<file path="src/rtl/alu_issue_ctrl.sv">
// Issue controller for a combinational 16-bit ALU. It registers a tagged request onto the ALU inputs
// and waits SETTLE cycles. It then captures the result into a valid/ready response, an accumulator and an overflow counter.
`timescale 1ns/1ps
module alu_issue_ctrl #(
   parameter int TAG_W  = 4,
   parameter int SETTLE = 1
) (
   input  logic             clk,
   input  logic             reset_n,
   input  logic             req_valid,
   output logic             req_ready,
   input  logic [15:0]      req_a,
   input  logic [15:0]      req_b,
   input  logic [3:0]       req_op,
   input  logic             req_chain,
   input  logic [TAG_W-1:0] req_tag,
   output logic [15:0]      alu_a,
   output logic [15:0]      alu_b,
   output logic [3:0]       alu_op,
   input  logic [15:0]      alu_c,
   input  logic             alu_cout,
   output logic             rsp_valid,
   input  logic             rsp_ready,
   output logic [15:0]      rsp_c,
   output logic             rsp_cout,
   output logic [TAG_W-1:0] rsp_tag,
   output logic [15:0]      acc,
   output logic [15:0]      ovf_count,
   input  logic             clr_stats,
   output logic             busy
);

   typedef enum logic [1:0] {S_IDLE, S_DRIVE, S_RESP} state_t;

   localparam logic [3:0] CNT_LOAD = 4'(SETTLE - 1);

   state_t           r_state;
   state_t           w_next_state;
   logic [3:0]       r_cnt;
   logic [15:0]      r_alu_a;
   logic [15:0]      r_alu_b;
   logic [3:0]       r_alu_op;
   logic [TAG_W-1:0] r_tag;
   logic [15:0]      r_rsp_c;
   logic             r_rsp_cout;
   logic [TAG_W-1:0] r_rsp_tag;
   logic [15:0]      r_acc;
   logic [15:0]      r_ovf_count;
   logic             w_accept;
   logic             w_capture;
   logic             w_ovf_hit;

   assign w_accept  = (r_state == S_IDLE) && req_valid;
   assign w_capture = (r_state == S_DRIVE) && (r_cnt == 4'd0);
   // Only signed ADD (0000) and SUB (0001) overflows are counted.
   assign w_ovf_hit = w_capture && alu_cout && (r_alu_op[3:1] == 3'b000);

   // NOTE: sequential state uses non-blocking assignments so every register samples pre-edge values.
   always_ff @(posedge clk or negedge reset_n) begin
      if (!reset_n) r_state <= S_IDLE;
      else          r_state <= w_next_state;
   end

   // NOTE: the default assignment first keeps this combinational block from inferring a latch.
   always_comb begin
      w_next_state = r_state;
      case (r_state)
         S_IDLE:  if (req_valid)      w_next_state = S_DRIVE;
         S_DRIVE: if (r_cnt == 4'd0)  w_next_state = S_RESP;
         S_RESP:  if (rsp_ready)      w_next_state = S_IDLE;
         default:                     w_next_state = S_IDLE;
      endcase
   end

   always_comb begin
      req_ready = (r_state == S_IDLE);
      rsp_valid = (r_state == S_RESP);
      busy      = (r_state != S_IDLE);
   end

   always_ff @(posedge clk or negedge reset_n) begin
      if (!reset_n) begin
         r_cnt      <= 4'd0;
         r_alu_a    <= 16'd0;
         r_alu_b    <= 16'd0;
         r_alu_op   <= 4'd0;
         r_tag      <= '0;
         r_rsp_c    <= 16'd0;
         r_rsp_cout <= 1'b0;
         r_rsp_tag  <= '0;
         r_acc      <= 16'd0;
      end else begin
         if (w_accept) begin
            // Chained requests read the accumulator, which is stable while idle.
            r_alu_a  <= req_chain ? r_acc : req_a;
            r_alu_b  <= req_b;
            r_alu_op <= req_op;
            r_tag    <= req_tag;
            r_cnt    <= CNT_LOAD;
         end else if ((r_state == S_DRIVE) && (r_cnt != 4'd0)) begin
            r_cnt <= r_cnt - 4'd1;
         end
         if (w_capture) begin
            r_rsp_c    <= alu_c;
            r_rsp_cout <= alu_cout;
            r_rsp_tag  <= r_tag;
            r_acc      <= alu_c;
         end
      end
   end

   always_ff @(posedge clk or negedge reset_n) begin
      if (!reset_n)                               r_ovf_count <= 16'd0;
      else if (clr_stats)                         r_ovf_count <= 16'd0;
      else if (w_ovf_hit && (r_ovf_count != 16'hFFFF)) r_ovf_count <= r_ovf_count + 16'd1;
   end

   assign alu_a     = r_alu_a;
   assign alu_b     = r_alu_b;
   assign alu_op    = r_alu_op;
   assign rsp_c     = r_rsp_c;
   assign rsp_cout  = r_rsp_cout;
   assign rsp_tag   = r_rsp_tag;
   assign acc       = r_acc;
   assign ovf_count = r_ovf_count;

endmodule

</file>
<file path="config.mk">
export PLATFORM = ihp-sg13g2
export DESIGN_NAME = alu_issue_ctrl
export DESIGN_NICKNAME = d
export VERILOG_FILES = /design/src/rtl/alu_issue_ctrl.sv
export SDC_FILE = /design/constraint.sdc
export NUM_CORES = 1
export LEC_CHECK = 0
export ABC_CLOCK_PERIOD_IN_PS = 1500
export BUFFER_PORTS_ARGS = -buffer_cell sg13g2_buf_2
export CELL_PAD_IN_SITES_DETAIL_PLACEMENT = 1
export CELL_PAD_IN_SITES_GLOBAL_PLACEMENT = 1
export CORE_AREA = 25 25 157 160
export CTS_CLUSTER_SIZE = 8
export DETAILED_ROUTE_END_ITERATION = 16
export DIE_AREA = 0 0 182 185
export GPL_ROUTABILITY_DRIVEN = 0
export GPL_TIMING_DRIVEN = 0
export HOLD_SLACK_MARGIN = 0.08
export PLACE_DENSITY = 0.79
export SETUP_SLACK_MARGIN = 0.2
export SYNTH_ARGS = -nofsm -noshare
export SYNTH_HDL_FRONTEND = slang
export SYNTH_SLANG_ARGS = --single-unit
</file>
<file path="constraint.sdc">
create_clock -name clk -period 1.5 [get_ports clk]
set_input_delay 0.075 -clock clk [delete_from_list [all_inputs] [get_ports clk]]
set_output_delay 0.075 -clock clk [all_outputs]
set_load 0.02 [all_outputs]
</file>
==> results of run 1 <==
==> worst reg2reg max path: stages, from the launching register on <==
cell and delay (ns):
dfrbpq_1 0.24, nand4_1 0.20, or2_1 0.15, buf_1 0.17
nor4_1 0.24, xnor2_1 0.14, nor2_1 0.07
==> sequential cells by signal, summed over array words and instances (netlist names) <==
| signal | flops |
|---|---|
| acc | 16 |
| alu_a | 16 |
| alu_b | 16 |
| ovf_count | 16 |
| alu_op | 4 |
| r_cnt | 4 |
| r_tag | 4 |
| rsp_tag | 4 |
| r_state | 2 |
| rsp_cout | 1 |
==> cells by family after synthesis <==
group,after synthesis,synth area share (%)
muxes,48,13.1
xor gates and xnor gates,13,2.84
and+or+nand+nor,100,13.1
DFF,83,61.3
AOI/OAI and AO/OA,38,5.22
buffers and inverters,42,4.38
==> metal layers <==
layer	GRT usage [%]	up-vias
Metal4	0.405	2
Metal2	24.3	1658
Metal1	-	1722
Metal5	0	-
Metal3	11.0	74
==> layout make-up <==
cell class	count	area [sq um]	share of cell area (%)
sequential	83	4070	40.9
timing repair buffer	255	2750	27.6
multi-input combinational	199	2370	23.8
clock buffer	17	392	3.94
buffer	33	256	2.57
clock inverter	13	70.8	0.711
inverter	9	49.0	0.492
==> how the worst min path moves through the flow <==
stage,cells past startpoint,slack [ns],end
2_1_floorplan,0,0.17,acc[0]$_DFFE_PN0P_
3_3_place_gp,2,0.27,acc[9]$_DFFE_PN0P_
3_5_place_dp,2,0.21,ovf_count[15]$_DFFE_PN0P_
4_1_cts,4,0.08,alu_a[15]$_DFFE_PN0P_
5_1_grt,4,0.12,alu_a[15]$_DFFE_PN0P_
6_report,4,0.12,alu_a[15]$_DFFE_PN0P_
==> cell usage in the layout (no fill, tap or decap), drive strengths merged <==
cell | Yosys | routed
nand2 | 25 | 25
nand4 | 5 | 5
dfrbpq | 83 | 83
nor2b | 20 | 20
a21oi | 20 | 20
and3 | 1 | 1
nor2 | 21 | 21
and4 | 1 | 1
inv | 9 | 22
and2 | 3 | 3
mux2 | 48 | 48
or2 | 1 | 1
buf | 33 | 243
nor3 | 5 | 5
xor2 | 1 | 1
nand2b | 2 | 2
xnor2 | 12 | 12
nor4 | 10 | 10
a22oi | 1 | 1
nand3 | 6 | 6
o21ai | 17 | 17
dlygate4sd3 | 0 | 62
==> stage by stage <==
| step | hold WS (ns) | setup slack, ns | util [%] | TNS (ns) | power, mW |
|---|---|---|---|---|---|
| after floorplan | 0.172 | 0.326 | - | 0 | 6.03 |
| after global placement | 0.267 | 0.0713 | 46.0 | 0 | 7.18 |
| after detailed placement | 0.211 | -0.128 | 47.2 | -0.567 | 7.34 |
| after CTS | 0.0808 | 0.203 | 56.7 | 0 | 8.91 |
| after global routing | 0.121 | 0.0751 | 57.2 | 0 | 9.36 |
| final | 0.121 | 0.175 | 57.2 | 0 | 8.94 |
==> repair_timing <==
item	4_1_cts	5_1_grt
pin swaps	7	14
setup buffers	7	6
hold buffers	62	0
resized for setup	15	9
gates cloned	0	0
endpoints found under the setup margin	23	48
hold endpoints to repair	63	0
==> power by group <==
group	total [mW]	switching, mW	internal, mW
combinational	2.94	1.57	1.38
sequential	4.54	0.379	4.16
clock	1.46	0.631	0.830
total	8.94	2.58	6.37
==> results.toml, run 1 <==
[synth]
synth.avg_cell_area_sq_um = 20.5
synth_area_leaders = "dfrbpq_1 (61%), mux2_1 (13%), buf_1 (3.5%)"
syn_nets = 387
yosys_warnings = 1
synth_top_area_share_pct = 61.3
synth_most_common_cell = "dfrbpq_1"
yosys.area.top_type = "dfrbpq_1"
syn-cell-area_sq_um = 6630
synth_top_flop_cell = "dfrbpq_1"
seq_area_frac_synth_pct = 61.3
ys_types = 23
syn_inst = 324
ys_top_cells_by_count = "dfrbpq_1 (83), mux2_1 (48), buf_1 (32)"
synth_seq_cells = 83

[global_routing]
antenna_found_initial = 0
track_usage_pct = 8.49
grt_overflow_total = 0
grt_pass1_vias = 3628
grt_max_degree = 17
grt_pass1_wl_um = 30400

[floorplanning]
dieArea_sq_um = 33700
die_height_um = 185
initial_utilization_pct = 38.1
ios = 155
row_count = 35
core_area_sq_um = 17400
die_w_um = 182
nWellTaps = 0

[hold_path]
worstHoldPathType = "in2reg"
worstHoldStart = "req_chain"

[finish]
nFillCells = 1106
post_route_cells_drive_above_1_share_pct = 32.0
insertedDiodeCount = 0
nets = 661
fin_cells = 609
postLayoutCellArea_sq_um = 9950
syn_to_final_growth_pct = 50.0

[detailed_routing]
drt-metal2-wl_um = 12600
routed_wl_um = 21500
wl_metal3_um = 8040
top_layer_used = "Metal5"
drc_errors = 0
vias_per_cell = 5.67
wl_metal4_um = 884
vias = 3456
drt_pass1_iterations = 6
antenna_left = 0
wl_per_cell_um = 35.3
drt_iter0_markers = 230

[power_and_ir_drop]
ir_worst_vdd_mv = 7.28
power.density_nw_per_um2 = 899
p_leak_nw = 488

[critical_path]
crit_buf_inv = 1
cp-endpoint = "ovf_count[9]$_DFFE_PN0P_"
r2r-start = "ovf_count[3]$_DFFE_PN0P_"
r2r_end = "ovf_count[9]$_DFFE_PN0P_"
critical_path.max_stage_delay_ns = 0.24
startpoint_type = "flop"
crit_slowest_cell = "dfrbpq_1"
critPathKind = "reg2reg"
critPathTopFamily = "simple AND/OR/NAND/NOR gates"
cp.required_ns = 1.71
cp.depth = 6
worstSetupEndpointType = "flop"
worstPathMaxFanout = 8
ff2ff_path_depth = 6
critPathArrivalTime_ns = 1.53
crit_chain = "nand4_1 > or2_1 > buf_1 > nor4_1 > xnor2_1 > nor2_1"
rrSetupSlack_ns = 0.17
critPathLaunch = "ovf_count[3]$_DFFE_PN0P_"

[timing]
hold_viol = 0
drv_fanout = 1
timing.final.crit_share_pct = 88.4
fmax_mhz = 754
slew_viol_final = 0
tightest_slew_ns = 0.256
skew_ns = 0.00562
rsz0062_at_grt = "true"
setup_viol = 0
finalCriticalPeriod_ns = 1.33
relSlewSlack_pct = 89.8

[placement]
dp_hpwl_um = 14900
portBuffers = 152
dp_cells = 504
dpl_cell_area_sq_um = 8220

[clock_tree]
cts.sinks = 83
insertion_delay_ns = 0.34
cts_made_buffers = 17
clk_pin_slew_ns = 0.04
cts_buffer_depth = 2
cts_tree = "done"
cts_root_buf = "buf_4"
htreeDepth = 4

[outcome]
violations = "fanout limit"
outcome = "finished, violations left"

[run]
maxCapViolCount = 0
(Power assumes the default switching activity.)
==> run 2, diff against run 1 <==
==> constraint.sdc (replaced) <==
create_clock -name clk -period 1.5 [get_ports clk]
set_input_delay 0.225 -clock clk [delete_from_list [all_inputs] [get_ports clk]]
set_output_delay 0.225 -clock clk [all_outputs]
set_load 0.02 [all_outputs]
==> results.toml, run 2 (synthesis results as in run 1) <==
[power_and_ir_drop]
switchingPower_mw = 2.52
combPwrFrac_pct = 32.4
p_int_mw = 6.34
p_leak_nw = 505
power_frac_seq_pct = 51.1
swShare_pct = 28.4
power.density_nw_per_um2 = 920
power_mw = 8.85
ir_worst_vdd_mv = 7.77
clkPwrFrac_pct = 16.5

[floorplanning]
nWellTaps = 0
initial_utilization_pct = 38.1
row_count = 35
core_area_sq_um = 17400
dieArea_sq_um = 33700
die_height_um = 185
die_w_um = 182
ios = 155

[finish]
insertedDiodeCount = 0
post_route_cells_drive_above_1_share_pct = 32.8
layout_common_cells = "buf_2 (160), dfrbpq_1 (81), buf_1 (63)"
nFillCells = 1110
nets = 641
register_area_sq_um = 4070
syn_to_final_growth_pct = 45.1
fin_cells = 589
multi_input_area_sq_um = 2370
mostFrequentLayoutCell = "buf_2"

[critical_path]
crit_slowest_cell = "dfrbpq_1"
worstSetupEndpointType = "flop"
critPathKind = "reg2reg"
crit_chain = "nand4_1 > or2_1 > buf_1 > nor4_1 > xnor2_1 > nor2_1"
startpoint_type = "flop"
critical_path.max_stage_delay_ns = 0.24
r2r-start = "ovf_count[3]$_DFFE_PN0P_"
critPathArrivalTime_ns = 1.53
cp.required_ns = 1.71
worstPathMaxFanout = 8
critPathLaunch = "ovf_count[3]$_DFFE_PN0P_"

[detailed_routing]
drt_iter0_markers = 185
drt_pass1_iterations = 4
vias = 3251
drc_errors = 0
antenna_left = 0
routed_wl_um = 20000
vias_per_cell = 5.52
wl_per_cell_um = 34.0

[outcome]
violations = "fanout limit"
outcome = "finished, violations left"

[global_routing]
grt_max_degree = 17
track_usage_pct = 7.65
grt_pass1_wl_um = 27700
grt_overflow_total = 0
antenna_found_initial = 0
grt_pass1_vias = 3471

[clock_tree]
htreeDepth = 4
cts_made_buffers = 17
cts_root_buf = "buf_4"
cts_buffer_depth = 2
cts.sinks = 83
clk_pin_slew_ns = 0.04
insertion_delay_ns = 0.34
cts_tree = "done"

[hold_path]
worstHoldPathType = "in2reg"
worstHoldStart = "rsp_ready"

[timing]
setup_slack_ns = 0.176
finalCriticalPeriod_ns = 1.32
timing.final.crit_share_pct = 88.2
skew_ns = 0.00598
relSlewSlack_pct = 89.8
drv_fanout = 1
slew_viol_final = 0
setup_viol = 0
rsz0062_at_grt = "true"
setup_tns_ns = 0
holdWs_ns = 0.0928
hold_viol = 0
tightest_slew_ns = 0.256
fmax_mhz = 756

[placement]
dp_hpwl_um = 14900
portBuffers = 152
dp_slack_ns = -0.128
dp_cells = 504

[run]
maxCapViolCount = 0
-- run 2: final cells by class --
class / instances / area share (%)
Multi-Input combinational cell: 199 / 24.6
Clock inverter: 13 / 0.735
Timing Repair Buffer: 235 / 25.2
Buffer: 33 / 2.66
Inverter: 9 / 0.509
Clock buffer: 17 / 4.07
Sequential cell: 83 / 42.3
-- run 2: worst paths after layout --
| path | to | slack (ns) | depth (start not counted) |
|---|---|---|---|
| setup / recovery | ovf_count[9]$_DFFE_PN0P_ | 0.18 | 6 |
| hold / removal | r_state[1]$_DFFE_PN0P_ | 0.09 | 3 |
| setup reg to reg | ovf_count[9]$_DFFE_PN0P_ | 0.18 | 6 |
| hold reg to reg | alu_a[10]$_DFFE_PN0P_ | 0.29 | 2 |
| max in group asynchronous | ovf_count[2]$_DFFE_PN0P_ | 0.61 | 4 |
| min in group asynchronous | r_state[1]$_DFFE_PN0P_ | 0.28 | 2 |
-- run 2: critical path: cells and delay by family (launching register included) --
kind          cells  cell delay, ns
xor+xnor          1            0.14
buf+inv           1            0.17
simple gates      4            0.66
flops             1            0.24
-- run 2: per-stage QoR --
step | cell area, sq um | utilization [%]
3_5_place_dp | 8220 | 47.2
5_1_grt | 9630 | 55.3
3_3_place_gp | 8010 | 46.0
6_report | 9630 | 55.3
2_1_floorplan | 6630 | -
4_1_cts | 9400 | 54.0
-- run 2: layer usage --
metal | part of all wire (%) | wire length (um) | vias to the layer above | global-route usage [%]
Metal1 | - | - | 1679 | -
Metal2 | 60 | 11900 | 1534 | 21.4
Metal3 | 38 | 7690 | 38 | 10.5
Metal4 | 2.0 | 401 | 0 | 0
Metal5 | 0 | 0 | - | 0
-- run 2: power by group through the flow --
stage / Combinational (mW) / Sequential [mW] / Clock (mW)
2_1_floorplan: 1.14 / 4.88 / 0
3_3_place_gp: 2.65 / 4.53 / 0
3_5_place_dp: 2.78 / 4.56 / 0
4_1_cts: 2.86 / 4.53 / 1.47
5_1_grt: 3.09 / 4.60 / 1.58
6_report: 2.87 / 4.52 / 1.46
-- run 2: timing repair --
action                     4_1_cts  5_1_grt
gates cloned                     0        0
hold endpoints to repair        34        8
setup buffers                    7        6
setup endpoints to repair       23       46
hold buffers                    34        8
gates resized for setup         15        8
pin swaps                        7       13
==> run 3, diff against run 2 <==
ABC_CLOCK_PERIOD_IN_PS = 1100   (was 1500)
CORE_AREA = 25 25 162 165   (was 25 25 157 160)
DIE_AREA = 0 0 187 190   (was 0 0 182 185)
PLACE_DENSITY = 0.77   (was 0.79)
clock period = 1.1 ns   (was 1.5 ns; I/O delays follow)
==> results.toml, run 3 (synthesis results as in run 1) <==
[outcome]
violations = "fanout limit, setup timing"
outcome = "finished, violations left"

[timing]
skew_ns = 0.0108
slew_viol_final = 0
setup_slack_ns = -0.110
setup_tns_ns = -1.43
fmax_mhz = 826
timing.final.crit_share_pct = 110
hold_viol = 0
relSlewSlack_pct = 90.2
rsz0062_at_grt = "true"
finalCriticalPeriod_ns = 1.21
tightest_slew_ns = 0.246
holdWs_ns = 0.113
drv_fanout = 1
setup_viol = 28

[finish]
multi_input_area_sq_um = 2510
postLayoutCellArea_sq_um = 11700
register_area_sq_um = 4120
syn_to_final_growth_pct = 76.7
nFillCells = 1078
insertedDiodeCount = 0
layout_common_cells = "buf_2 (152), buf_1 (56), dlygate4sd3_1 (54)"
nets = 695
post_route_cells_drive_above_1_share_pct = 47.1
fin_cells = 643
mostFrequentLayoutCell = "buf_2"

[critical_path]
crit_top_cell = "buf_2"
worstSetupEndpointType = "flop"
cp.required_ns = 1.32
crit_slowest_cell = "dfrbpq_2"
worstPathMaxFanout = 3
critical_path.max_stage_delay_ns = 0.19
crit_chain = "nor4_2 > nand4_1 > buf_2 > buf_2 > a21oi_2 > nand3_1 > mux2_1"
critPathArrivalTime_ns = 1.43
critPathKind = "reg2reg"
startpoint_type = "flop"

[floorplanning]
initial_utilization_pct = 35.8
die_height_um = 190
row_count = 36
die_w_um = 187
dieArea_sq_um = 35500
nWellTaps = 0
core_area_sq_um = 18600
ios = 155

[placement]
portBuffers = 152
dp_cells = 505
dp_hpwl_um = 14900
dpl_cell_area_sq_um = 8340

[clock_tree]
htreeDepth = 4
cts_buffer_depth = 2
cts_root_buf = "buf_4"
cts_made_buffers = 17
cts.sinks = 83
cts_tree = "done"
clk_pin_slew_ns = 0.04
insertion_delay_ns = 0.34

[detailed_routing]
vias = 3738
routed_wl_um = 24500
drt_iter0_markers = 207
antenna_left = 0
drt_pass1_iterations = 4
wl_per_cell_um = 38.1
vias_per_cell = 5.81
drc_errors = 0

[global_routing]
grt_pass1_wl_um = 30700
track_usage_pct = 7.99
grt_pass1_vias = 3698
grt_max_degree = 17
grt_overflow_total = 0
antenna_found_initial = 0

[power_and_ir_drop]
p_leak_nw = 494
p_int_mw = 10.8
combPwrFrac_pct = 44.4
ir_worst_vdd_mv = 11.9
clkPwrFrac_pct = 13.3
switchingPower_mw = 4.19
power_frac_seq_pct = 42.3
power.density_nw_per_um2 = 1280
swShare_pct = 27.9

[run]
maxCapViolCount = 0

[hold_path]
worstHoldPathType = "in2reg"
-- run 3: stage by stage --
step                util, %  setup slack (ns)  total power, mW
floorplan                 -           -0.0370             8.27
global placement       43.8            -0.350             9.84
detailed placement     45.0            -0.464             10.1
CTS                    54.6            -0.107             12.5
global route           63.2            -0.190             15.6
finish                 63.2            -0.110             15.0
-- run 3: critical path, delay by kind of cell (launching register included) --
family | cells | cell delay, ns
and+or+nand+nor | 3 | 0.42
AOI/OAI and AO/OA | 1 | 0.11
buffers and inverters | 2 | 0.22
DFF | 1 | 0.19
muxes | 1 | 0.15
-- run 3: cell type report --
cell class	instances	area share, %
sequential	83	35.2
timing repair buffer	289	33.0
multi-input combinational	199	21.4
buffer	33	6.04
clock buffer	17	3.34
clock inverter	13	0.604
inverter	9	0.433
-- run 3: power groups by stage --
stage	logic [mW]	clock network, mW	registers (mW)
final	6.66	2.00	6.34
after CTS	4.26	1.99	6.23
after floorplan	1.60	0	6.67
after detailed placement	3.84	0	6.21
after global routing	6.99	2.17	6.43
after global placement	3.66	0	6.19
-- run 3: what timing repair did --
| action | 4_1_cts | 5_1_grt |
|---|---|---|
| setup buffers | 18 | 36 |
| pin swaps | 18 | 35 |
| hold endpoints to repair | 54 | 0 |
| setup endpoints to repair | 105 | 120 |
| hold buffers | 54 | 0 |
| gates resized for setup | 60 | 138 |
| gates cloned | 0 | 0 |
-- run 3: layer usage --
layer   routed length, um  global-route usage (%)  part of all wire, %  vias to the layer above
Metal1                  -                       -                    -                     1786
Metal5                 38                       0                 0.15                        -
Metal2              14700                    21.9                   60                     1846
Metal4               1120                       0                  4.6                        3
Metal3               8640                    11.2                   35                      103
-- run 3: path summary, 6_finish.rpt --
check	depth (start not counted)	to	start	slack [ns]
hold reg to reg	2	alu_a[8]$_DFFE_PN0P_	alu_a[8]$_DFFE_PN0P_	0.29
hold / removal	4	alu_a[2]$_DFFE_PN0P_	req_a[2]	0.11
setup reg to reg	7	ovf_count[2]$_DFFE_PN0P_	r_cnt[0]$_DFFE_PN0P_	-0.11
setup / recovery	7	ovf_count[2]$_DFFE_PN0P_	r_cnt[0]$_DFFE_PN0P_	-0.11
min in group asynchronous	2	ovf_count[13]$_DFFE_PN0P_	reset_n	0.22
max in group asynchronous	5	alu_a[4]$_DFFE_PN0P_	reset_n	0.22
